[config.mk]
export PLATFORM = ihp-sg13g2
export DESIGN_NAME = jtag_uart_port_arbiter
export DESIGN_NICKNAME = d
export VERILOG_FILES = /design/src/rtl/jtag_uart_port_arbiter.sv
export SDC_FILE = /design/constraint.sdc
export NUM_CORES = 1
export LEC_CHECK = 0
export BUFFER_PORTS_ARGS = -buffer_cell sg13g2_buf_2
export CAP_MARGIN = 20
export CORE_MARGIN = 35
export CORE_UTILIZATION = 30
export CTS_BUF_LIST = sg13g2_buf_4 sg13g2_buf_8
export DETAILED_ROUTE_END_ITERATION = 8
export PLACE_DENSITY = 0.49
export SLEW_MARGIN = 20
export SYNTH_ARGS = -nofsm -noshare
export SYNTH_HDL_FRONTEND = slang
export SYNTH_SLANG_ARGS = --single-unit
[constraint.sdc]
create_clock -name iCLK -period 1.22 [get_ports iCLK]
set_input_delay 0.244 -clock iCLK [delete_from_list [all_inputs] [get_ports iCLK]]
set_output_delay 0.244 -clock iCLK [all_outputs]
set_load 0.005 [all_outputs]
[src/rtl/jtag_uart_port_arbiter.sv]
// Shares the JTAG-UART Avalon slave between continuous RX polling and a
// FIFO-buffered TX path, with a cached write-space count to limit control reads.
//
// state        | meaning
// ST_IDLE      | no request; arbitrate RX vs TX for the next transaction
// ST_RX_READ   | read data register (addr 0), capture byte when RVALID
// ST_CTRL_READ | read control register (addr 1) to refresh cached WSPACE
// ST_TX_WRITE  | write FIFO head to data register, pop on completion
module jtag_uart_port_arbiter #(
  parameter int TX_FIFO_AW = 4
) (
  input  logic        iCLK,
  input  logic        iRST,
  output logic        oJTAG_SLAVE_ADDR,
  output logic        oJTAG_SLAVE_RDREQ,
  input  logic [31:0] iJTAG_SLAVE_RDDATA,
  output logic        oJTAG_SLAVE_WRREQ,
  output logic [31:0] oJTAG_SLAVE_WRDATA,
  input  logic        iJTAG_SLAVE_WAIT,
  output logic [7:0]  oRX_DATA,
  output logic        oRX_VALID,
  input  logic [7:0]  iTX_DATA,
  input  logic        iTX_WRREQ,
  output logic        oTX_FULL,
  output logic        oTX_OVERFLOW
);

  localparam int DEPTH = 1 << TX_FIFO_AW;
  localparam logic GRANT_RX = 1'b0;
  localparam logic GRANT_TX = 1'b1;

  typedef enum logic [1:0] {
    ST_IDLE,
    ST_RX_READ,
    ST_CTRL_READ,
    ST_TX_WRITE
  } state_t;

  state_t state, stateNext;
  logic                  lastGrant;
  logic [15:0]           wspace;
  logic [7:0]            txMem [DEPTH];
  logic [TX_FIFO_AW-1:0] wrPtr, rdPtr;
  logic [TX_FIFO_AW:0]   txCount;
  logic                  txPush, txPop, txReq, busDone;
  logic                  unusedRdBits;

  assign unusedRdBits = ^iJTAG_SLAVE_RDDATA[14:8];
  assign busDone = !iJTAG_SLAVE_WAIT;
  assign txReq   = (txCount != '0);
  // Count never exceeds DEPTH, so its MSB alone marks full.
  assign oTX_FULL = txCount[TX_FIFO_AW];
  assign txPush   = iTX_WRREQ && !oTX_FULL;
  assign txPop    = (state == ST_TX_WRITE) && busDone;

  always_ff @(posedge iCLK or posedge iRST) begin
    if (iRST) state <= ST_IDLE;
    else      state <= stateNext;
  end

  always_comb begin
    stateNext          = state;
    oJTAG_SLAVE_ADDR   = 1'b0;
    oJTAG_SLAVE_RDREQ  = 1'b0;
    oJTAG_SLAVE_WRREQ  = 1'b0;
    oJTAG_SLAVE_WRDATA = '0;
    case (state)
      ST_IDLE: begin
        if (txReq && lastGrant == GRANT_RX)
          stateNext = (wspace != '0) ? ST_TX_WRITE : ST_CTRL_READ;
        else
          stateNext = ST_RX_READ;
      end
      ST_RX_READ: begin
        oJTAG_SLAVE_RDREQ = 1'b1;
        if (busDone) stateNext = ST_IDLE;
      end
      ST_CTRL_READ: begin
        oJTAG_SLAVE_ADDR  = 1'b1;
        oJTAG_SLAVE_RDREQ = 1'b1;
        // Zero space yields the bus back to RX so a full host buffer cannot starve it.
        if (busDone)
          stateNext = (iJTAG_SLAVE_RDDATA[31:16] == '0) ? ST_IDLE : ST_TX_WRITE;
      end
      ST_TX_WRITE: begin
        oJTAG_SLAVE_WRREQ  = 1'b1;
        oJTAG_SLAVE_WRDATA = {24'd0, txMem[rdPtr]};
        if (busDone) stateNext = ST_IDLE;
      end
      default: stateNext = ST_IDLE;
    endcase
  end

  always_ff @(posedge iCLK or posedge iRST) begin
    if (iRST) begin
      lastGrant <= GRANT_RX;
      wspace    <= '0;
      oRX_DATA  <= '0;
      oRX_VALID <= 1'b0;
    end else begin
      oRX_VALID <= 1'b0;
      if (busDone) begin
        case (state)
          ST_RX_READ: begin
            oRX_DATA  <= iJTAG_SLAVE_RDDATA[7:0];
            oRX_VALID <= iJTAG_SLAVE_RDDATA[15];
            lastGrant <= GRANT_RX;
          end
          ST_CTRL_READ: begin
            wspace <= iJTAG_SLAVE_RDDATA[31:16];
            if (iJTAG_SLAVE_RDDATA[31:16] == '0) lastGrant <= GRANT_TX;
          end
          ST_TX_WRITE: begin
            wspace    <= wspace - 16'd1;
            lastGrant <= GRANT_TX;
          end
          default: ;
        endcase
      end
    end
  end

  always_ff @(posedge iCLK) begin
    if (txPush) txMem[wrPtr] <= iTX_DATA;
  end

  always_ff @(posedge iCLK or posedge iRST) begin
    if (iRST) begin
      wrPtr        <= '0;
      rdPtr        <= '0;
      txCount      <= '0;
      oTX_OVERFLOW <= 1'b0;
    end else begin
      if (txPush) wrPtr <= wrPtr + 1'b1;
      if (txPop)  rdPtr <= rdPtr + 1'b1;
      case ({txPush, txPop})
        2'b10:   txCount <= txCount + 1'b1;
        2'b01:   txCount <= txCount - 1'b1;
        default: ;
      endcase
      if (iTX_WRREQ && oTX_FULL) oTX_OVERFLOW <= 1'b1;
    end
  end

endmodule

==> impl_metrics.toml, run 1 <==
[route]
dr.pass1.iters = 4
wl_metal2_um = 16320
via_count = 5678
drtIter0Drc = 222
wl_metal4_um = 191
vias_per_cell = 5.534
post_drt_wl_per_cell_um = 29.59
dr_wl_metal3_um = 13840
finalWirelength_um = 30360
drc_errors = 0
postRouteAntennaNets = 0

[timing]
period_share_pct = 126.7
hold_viol = 0
fanout_violations = 1
setup_viol = 8
setup_ws_ns = -0.3258
drv_slew = 0
max_clock_freq_mhz = 646.9
rsz0062_at_grt = "yes"
fin_skew_ns = 0.004859
max_slew_margin_pct = 89.60
tightestPinTransition_ns = 0.2608
fin_crit_ns = 1.546

[floorplanning]
die-width_um = 296.2
die_h_um = 296.2
start_util_pct = 30.45
io_pins = 90
dieArea_um2 = 87750
rows = 59
taps = 0
coreArea_um2 = 50420

[clock_network]
cts_hold_buf = 0
cts-root-buf = "buf_8"
clk_pin_slew_worst_paths_ns = 0.03
insertion_delay_ns = 0.31
cts_buffer_depth = 3
numCtsBuffers = 49
h-tree-depth = 5
cts_sinks = 170
cts_tree = "done"

[yosys]
synth_common_cells = "mux2_1, dfrbpq_1, buf_1, nor2_1, o21ai_1"
synth_warnings = 1
synth-seq-cells = 170
syn_area_um2 = 15350
syn_inst = 715
yosys-top-cells-area = "dfrbpq_1, mux2_1, mux4_1, buf_1, nor2_1"
yosysTopAreaCell = "dfrbpq_1"
yosysTopAreaCellShare_pct = 54.24
post-synth-top-count-cell = "mux2_1"
synth.distinct_cells = 35
synth-seq-area-share_pct = 54.24
syn_area_per_cell_um2 = 21.47
synth_flop_cell = "dfrbpq_1"

[worst_setup_path]
path_class = "flip-flop to output pin"
critPathRequiredTime_ns = 0.98
start_kind = "flip-flop"
cp-end-kind = "output pin"
cp.arrival_ns = 1.30
crit_fanout = 7

[layout]
multi_input_area_um2 = 6211
n_antenna_cell = 0
drive_gt1_share_pct = 18.91
seqCellArea_um2 = 8335
syn2layout_area_growth_pct = 25.07
fillCellCount = 3132
finalNetCount = 1062
fin_cells = 1026

[global_routing]
grt_use_total_pct = 4.520
antenna_found_initial = 0
overflow = 0
grt_pass1_vias = 6268
grt_pass1_wl_um = 45300
grt_max_degree = 17

[flow_run]
cap_violations = 0

[run_status]
violations = "max-fanout violations, negative setup slack"
outcome = "finished with violations"

[placed_design]
dp_hpwl_um = 22970
dp.cells = 956
post-place-ws_ns = -0.1189
io_buffers = 58
place.gp.congestion = 0.4911

[power_and_ir_drop]
ir_drop_uv = 15380
power_leakage_nw = 2068
pwr_density_cell_nw_per_um2 = 1241
p_total_w = 0.02384

[worst_hold_path]
hold_path.class = "input pin to flip-flop"
[per-layer routing]
layer	part of all wire, %	up-vias	global-route usage, %
Metal3	46	29	7.770
Metal4	0.63	0	0
Metal2	54	2529	10.56
Metal1	-	3120	-
Metal5	0	-	0
[what timing repair did]
| item | 4_1_cts | 5_1_grt |
|---|---|---|
| setup buffers | 1 | 11 |
| endpoints found under the hold margin | 0 | 0 |
| pin swaps | 1 | 4 |
| setup endpoints to repair | 13 | 63 |
| gates resized for setup | 19 | 22 |
[worst max-delay path, cell delays in order (launching register included)]
cell	delay [ns]
dfrbpq_2	0.20
buf_8	0.10
buf_2	0.10
mux2_1	0.14
nor2_1	0.04
or4_1	0.18
o21ai_1	0.13
buf_2	0.12
[power by group]
part / total, W / switching (W) / internal, W
Sequential: 0.0121 / 0.000999 / 0.0111
Clock: 0.00464 / 0.00168 / 0.00296
Combinational: 0.00710 / 0.00271 / 0.00439
[layout make-up]
| type | instances | area share [%] |
|---|---|---|
| sequential | 170 | 43.41 |
| multi-input combinational | 438 | 32.34 |
| timing repair buffer | 194 | 11.83 |
| clock buffer | 49 | 6.019 |
| tie | 152 | 5.745 |
| inverter | 13 | 0.3685 |
| clock inverter | 10 | 0.2835 |
[per-stage QoR]
stage               area [um^2]  utilization, %  hold WS [ns]  setup TNS (ns)
CTS                       18940           37.57       0.05909          -2.824
floorplan                 16440               -        0.2634               0
global route              19200           38.08       0.04800          -3.397
detailed placement        17630           34.97        0.2783          -5.285
global placement          17630           34.97        0.2768          -4.457
finish                    19200           38.08       0.08775          -2.408
[flip-flops by register name, summed over array words and instances (netlist names), 2 cells and up]
signal,count
wspace,16
rdPtr,4
oRX_DATA,8
txCount,5
state,2
wrPtr,4
txMem,128
[path summary, 6_finish.rpt]
kind                                          start                        to  slack, ns  cells after the start
min reg2reg                oTX_OVERFLOW$_DFFE_PP0P_  oTX_OVERFLOW$_DFFE_PP0P_       0.29                      1
max                            rdPtr[0]$_DFFE_PP0P_     oJTAG_SLAVE_WRDATA[2]      -0.33                      7
min in group asynchronous                      iRST   oRX_DATA[7]$_DFFE_PP0P_       0.29                      2
min                          iJTAG_SLAVE_RDDATA[15]       oRX_VALID$_DFF_PP0_       0.09                      2
max in group asynchronous                      iRST     wspace[3]$_DFFE_PP0P_       0.69                      3
max reg2reg                   wspace[1]$_DFFE_PP0P_      state[0]$_DFFE_PP0P_       0.08                      4
[placed cells by master (no fill, tap or decap), drive strengths merged, types with 15 or more instances in the layout]
cell | synthesis | layout
nor2 | 51 | 51
o21ai | 35 | 35
mux2 | 172 | 172
a21oi | 18 | 18
tielo | 1 | 24
dfrbpq | 170 | 170
mux4 | 16 | 16
nor3 | 15 | 15
nor4 | 18 | 18
tiehi | 1 | 128
inv | 13 | 23
buf | 92 | 243
[logic make-up (layout without fill, tap and decap cells)]
logic type	Yosys count	after routing	synth area share, %
AND/OR/NAND/NOR	174	174	10.67
XOR/XNOR	13	13	1.229
other	2	152	0.09454
buffers and inverters	105	266	5.543
AO/OA/AOI/OAI	63	63	3.922
flip-flops	170	170	54.24
multiplexers	188	188	24.30
Power figures use the tool's default switching activity.
==> run 2: changes to the inputs <==
Settings changed: BUFFER_PORTS_ARGS -buffer_cell sg13g2_buf_2 to -buffer_cell sg13g2_buf_4.
==> impl_metrics.toml, run 2 (same netlist as run 1, synthesis figures left out) <==
[worst_setup_path]
cp-startpoint = "rdPtr[0]$_DFFE_PP0P_"
reg2regPathDepth = 7
r2r_end = "lastGrant$_DFFE_PP0P_"
path_class = "flip-flop to output pin"
crit_fanout = 6
critPathRequiredTime_ns = 0.98
cp-end-kind = "output pin"
start_kind = "flip-flop"
cp.arrival_ns = 1.36
rrSetupSlack_ns = 0.10
r2r_start = "state[0]$_DFFE_PP0P_"

[clock_network]
insertion_delay_ns = 0.31
cts-root-buf = "buf_8"
cts_tree = "done"
cts_sinks = 170
h-tree-depth = 5
cts_buffer_depth = 3
cts_hold_buf = 0
clk_pin_slew_worst_paths_ns = 0.03
numCtsBuffers = 49

[global_routing]
grt_max_degree = 17
grt-busiest-layer = "Metal2"
gr-usage-metal2_pct = 10.89
grtUsagemetal3_pct = 7.747
grt_pass1_vias = 6322
grtUsagemetal4_pct = 0
overflow = 0
antenna_found_initial = 0
grt_use_total_pct = 4.586
grt_pass1_wl_um = 46090

[floorplanning]
dieArea_um2 = 87750
io_pins = 90
die_h_um = 296.2
taps = 0
die-width_um = 296.2
coreArea_um2 = 50420
rows = 59
start_util_pct = 30.45

[layout]
fillCellCount = 3139
largest_reg_flops = 128
regMostFlops = "txMem"
utilization_pct = 38.52
syn2layout_area_growth_pct = 26.48
final_common_cell = "mux2_1"
drive_gt1_share_pct = 19.06
n_antenna_cell = 0
finalNetCount = 1054
final_cell_mix = "mux2_1, dfrbpq_1, tiehi, buf_8, buf_4"
reg.largest.list = "txMem (128), wspace (16), oRX_DATA (8)"

[route]
post_drt_wl_per_cell_um = 30.05
drtIter0Drc = 138
finalWirelength_um = 30590
vias_per_cell = 5.604
postRouteAntennaNets = 0
drc_errors = 0
via_count = 5705
dr.pass1.iters = 4

[power_and_ir_drop]
power_frac_comb_pct = 29.9
pwr-share-clk_pct = 19.5
ir_drop_uv = 15750
switchingPower_w = 0.005428
p_int_w = 0.01852
p_sw_share_pct = 22.66
p_seq_share_pct = 50.6
p_total_w = 0.02395
power_leakage_nw = 2056
pwr_density_cell_nw_per_um2 = 1233

[timing]
rsz0062_at_grt = "yes"
fin_setup_tns_ns = -2.792
tightestPinTransition_ns = 0.2801
max_slew_margin_pct = 88.83
max_clock_freq_mhz = 623.7
fin_crit_ns = 1.603
hold_viol = 0
fin_skew_ns = 0.006021
setup_viol = 8
period_share_pct = 131.4
setup_ws_ns = -0.3832
drv_slew = 0
fanout_violations = 1

[run_status]
violations = "max-fanout violations, negative setup slack"
outcome = "finished with violations"

[placed_design]
place.gp.congestion = 0.4934
dp_hpwl_um = 23040
io_buffers = 58

[worst_hold_path]
worstHoldPathCells = 2
hp-start = "iJTAG_SLAVE_RDDATA[15]"
hold_path.class = "input pin to flip-flop"
min_to = "oRX_VALID$_DFF_PP0_"

[flow_run]
cap_violations = 0
==> run 2: changes by cell type in the layout (fill, tap and decap cells not counted), sizes merged <==
cell,previous run,this run
buf,243,235
==> run 2: through the flow <==
stage / cells / worst slack, ns / hold slack [ns] / cell area, um^2
6_report: 1018 / -0.3832 / 0.09067 / 19420
5_1_grt: 1018 / -0.5028 / 0.05294 / 19420
4_1_cts: 1014 / -0.4508 / 0.06074 / 19250
3_5_place_dp: 950 / -0.2057 / 0.2817 / 17870
3_3_place_gp: 950 / -0.1869 / 0.2781 / 17870
2_1_floorplan: 865 / 0.03604 / 0.2634 / 16440
==> run 2: power groups by stage <==
| stage | logic, W | registers, W | clock network (W) |
|---|---|---|---|
| 2_1_floorplan | 0.00472 | 0.0118 | 0 |
| 3_3_place_gp | 0.00678 | 0.0122 | 0 |
| 3_5_place_dp | 0.00678 | 0.0122 | 0 |
| 4_1_cts | 0.00708 | 0.0121 | 0.00476 |
| 5_1_grt | 0.00783 | 0.0123 | 0.00500 |
| 6_report | 0.00717 | 0.0121 | 0.00467 |
==> run 2: worst max-delay path, cell delays in order, from the launching register on <==
cell and delay (ns):
dfrbpq_2 0.20, buf_4 0.14, buf_8 0.11, mux4_1 0.22
nor2b_1 0.07, a21oi_1 0.11, o21ai_1 0.10, buf_4 0.10
==> run 2: how the worst max path moves through the flow <==
stage | slack (ns) | depth (start not counted) | to
finish | -0.38 | 7 | oJTAG_SLAVE_WRDATA[4]
global route | -0.50 | 7 | oJTAG_SLAVE_WRDATA[2]
CTS | -0.45 | 7 | oJTAG_SLAVE_WRDATA[7]
detailed placement | -0.21 | 7 | oJTAG_SLAVE_WRDATA[2]
global placement | -0.19 | 7 | oJTAG_SLAVE_WRDATA[7]
floorplan | 0.04 | 1 | lastGrant$_DFFE_PP0P_
==> run 2: layer usage <==
metal,part of all wire (%),wire length (um),up-vias
Metal5,0,0,-
Metal4,1.2,382,0
Metal3,46,14120,57
Metal2,53,16080,2533
Metal1,-,-,3115
==> run 2: layout make-up <==
type,count,area (um^2),share of cell area [%]
Multi-Input combinational cell,438,6209,31.97
Clock buffer,49,1156,5.952
Timing Repair Buffer,186,2491,12.83
Tie cell,152,1103,5.681
Inverter,13,70.76,0.3644
Clock inverter,10,54.43,0.2803
Sequential cell,170,8335,42.92
==> run 2: what timing repair did <==
action	CTS	global route
endpoints found under the setup margin	22	67
resized for setup	22	26
pin swaps	7	9
setup buffers	5	5
hold endpoints to repair	0	0
==> run 3: changes to the inputs <==
Settings changed: SETUP_SLACK_MARGIN from default to 0.15.
==> impl_metrics.toml, run 3 (same netlist as run 1, synthesis figures left out) <==
[timing]
max_slew_margin_pct = 90.62
fin_setup_tns_ns = -2.887
fin_skew_ns = 0.01089
drv_slew = 0
period_share_pct = 131.0
fanout_violations = 1
tightestPinTransition_ns = 0.2352
max_clock_freq_mhz = 625.5
setup_ws_ns = -0.3788
finalHoldWorstSlack_ns = 0.09163
hold_viol = 0
rsz0062_at_grt = "yes"
fin_crit_ns = 1.599
setup_viol = 8

[clock_network]
insertion_delay_ns = 0.31
cts_tree = "done"
cts_hold_buf = 0
cts_buffer_depth = 3
h-tree-depth = 5
cts_sinks = 170
cts-root-buf = "buf_8"
numCtsBuffers = 49
clk_pin_slew_worst_paths_ns = 0.03

[power_and_ir_drop]
power_leakage_nw = 2044
pwr_density_cell_nw_per_um2 = 1231
ir_drop_uv = 28650

[layout]
syn2layout_area_growth_pct = 29.73
final_common_cell = "mux2_1"
largest_reg_flops = 128
regMostFlops = "txMem"
reg.largest.list = "txMem (128), wspace (16), oRX_DATA (8)"
seqCellArea_um2 = 8355
drive_gt1_share_pct = 23.65
finalNetCount = 1076
final_cell_mix = "mux2_1, dfrbpq_1, tiehi, buf_8, buf_4"
multi_input_area_um2 = 6352
fillCellCount = 3081
n_antenna_cell = 0

[route]
postRouteAntennaNets = 0
post_drt_wl_per_cell_um = 30.65
drc_errors = 0
dr.pass1.iters = 4
drtIter0Drc = 195
wl_metal2_um = 16360
dr_wl_metal3_um = 15230
vias_per_cell = 5.622
via_count = 5847
wl_metal4_um = 291
finalWirelength_um = 31880

[worst_setup_path]
reg2regPathDepth = 4
cp.arrival_ns = 1.35
path_class = "flip-flop to output pin"
crit_fanout = 8
start_kind = "flip-flop"
cp-end-kind = "output pin"
r2r_end = "wspace[14]$_DFFE_PP0P_"
rrSetupSlack_ns = 0.14
r2r_start = "wspace[8]$_DFFE_PP0P_"
critPathRequiredTime_ns = 0.98

[global_routing]
grtUsagemetal4_pct = 0
overflow = 0
gr-usage-metal2_pct = 10.54
grt_max_degree = 17
grtUsagemetal3_pct = 8.505
grt_pass1_vias = 6336
grt_use_total_pct = 4.720
grt-busiest-layer = "Metal2"
antenna_found_initial = 0
grt_pass1_wl_um = 47210

[placed_design]
dp_hpwl_um = 23590
io_buffers = 58
place.gp.congestion = 0.5094

[worst_hold_path]
hold_path.class = "input pin to flip-flop"
min_to = "oRX_VALID$_DFF_PP0_"
worstHoldPathCells = 2
hp-start = "iJTAG_SLAVE_RDDATA[15]"

[floorplanning]
start_util_pct = 30.45
die-width_um = 296.2
io_pins = 90
die_h_um = 296.2
coreArea_um2 = 50420
dieArea_um2 = 87750
rows = 59
taps = 0

[run_status]
outcome = "finished with violations"
violations = "max-fanout violations, negative setup slack"

[flow_run]
cap_violations = 0
-- run 3: cell types whose count changed in the layout (fill, tap and decap cells not counted), sizes merged --
| cell | before | now |
|---|---|---|
| buf | 235 | 257 |
-- run 3: power breakdown --
| group | switching [W] | internal [W] | total (W) |
|---|---|---|---|
| registers | 0.000987 | 0.0111 | 0.0121 |
| logic | 0.00297 | 0.00473 | 0.00770 |
| clock network | 0.00173 | 0.00296 | 0.00470 |
| total | 0.00569 | 0.0188 | 0.0245 |
-- run 3: layout make-up --
| class | instances | area share [%] |
|---|---|---|
| inverters | 13 | 0.4919 |
| flip-flops and latches | 170 | 41.95 |
| tie cells | 152 | 5.538 |
| repair buffers | 208 | 14.06 |
| multi-input cells | 438 | 31.89 |
| clock buffers | 49 | 5.802 |
| clock inverters | 10 | 0.2733 |
-- run 3: worst max-delay path, cell delays in order (launching register included) --
cell and delay, ns:
dfrbpq_2 0.21, buf_8 0.11, buf_16 0.08, mux4_1 0.19
nor2b_1 0.09, a21oi_1 0.05, o21ai_1 0.16, buf_4 0.14
-- run 3: worst max path at each step --
stage | cells after the start | slack [ns] | to | from
floorplan | 6 | 0.11 | wspace[9]$_DFFE_PP0P_ | wspace[0]$_DFFE_PP0P_
global placement | 7 | -0.17 | oJTAG_SLAVE_WRDATA[5] | rdPtr[0]$_DFFE_PP0P_
detailed placement | 7 | -0.17 | oJTAG_SLAVE_WRDATA[5] | rdPtr[0]$_DFFE_PP0P_
CTS | 7 | -0.45 | oJTAG_SLAVE_WRDATA[5] | rdPtr[0]$_DFFE_PP0P_
finish | 7 | -0.38 | oJTAG_SLAVE_WRDATA[3] | rdPtr[0]$_DFFE_PP0P_
global route | 7 | -0.51 | oJTAG_SLAVE_WRDATA[5] | rdPtr[0]$_DFFE_PP0P_
-- run 3: metal layers --
layer	part of all wire [%]	vias to the layer above
Metal3	48	63
Metal4	0.91	0
Metal5	0	-
Metal2	51	2632
Metal1	-	3152
-- run 3: timing repair --
action	4_1_cts	5_1_grt
setup buffers	19	13
setup endpoints to repair	69	119
pin swaps	16	24
gates resized for setup	62	41
-- run 3: per-stage QoR --
| step | utilization [%] | instance area, um^2 | worst slack [ns] | instances | total power [W] |
|---|---|---|---|---|---|
| 2_1_floorplan | - | 16610 | 0.1128 | 865 | 0.01667 |
| 3_3_place_gp | 35.57 | 17940 | -0.1673 | 949 | 0.01911 |
| 3_5_place_dp | 35.57 | 17940 | -0.1673 | 949 | 0.01913 |
| 4_1_cts | 38.90 | 19610 | -0.4513 | 1027 | 0.02446 |
| 5_1_grt | 39.50 | 19920 | -0.5146 | 1040 | 0.02577 |
| 6_report | 39.50 | 19920 | -0.3788 | 1040 | 0.02452 |
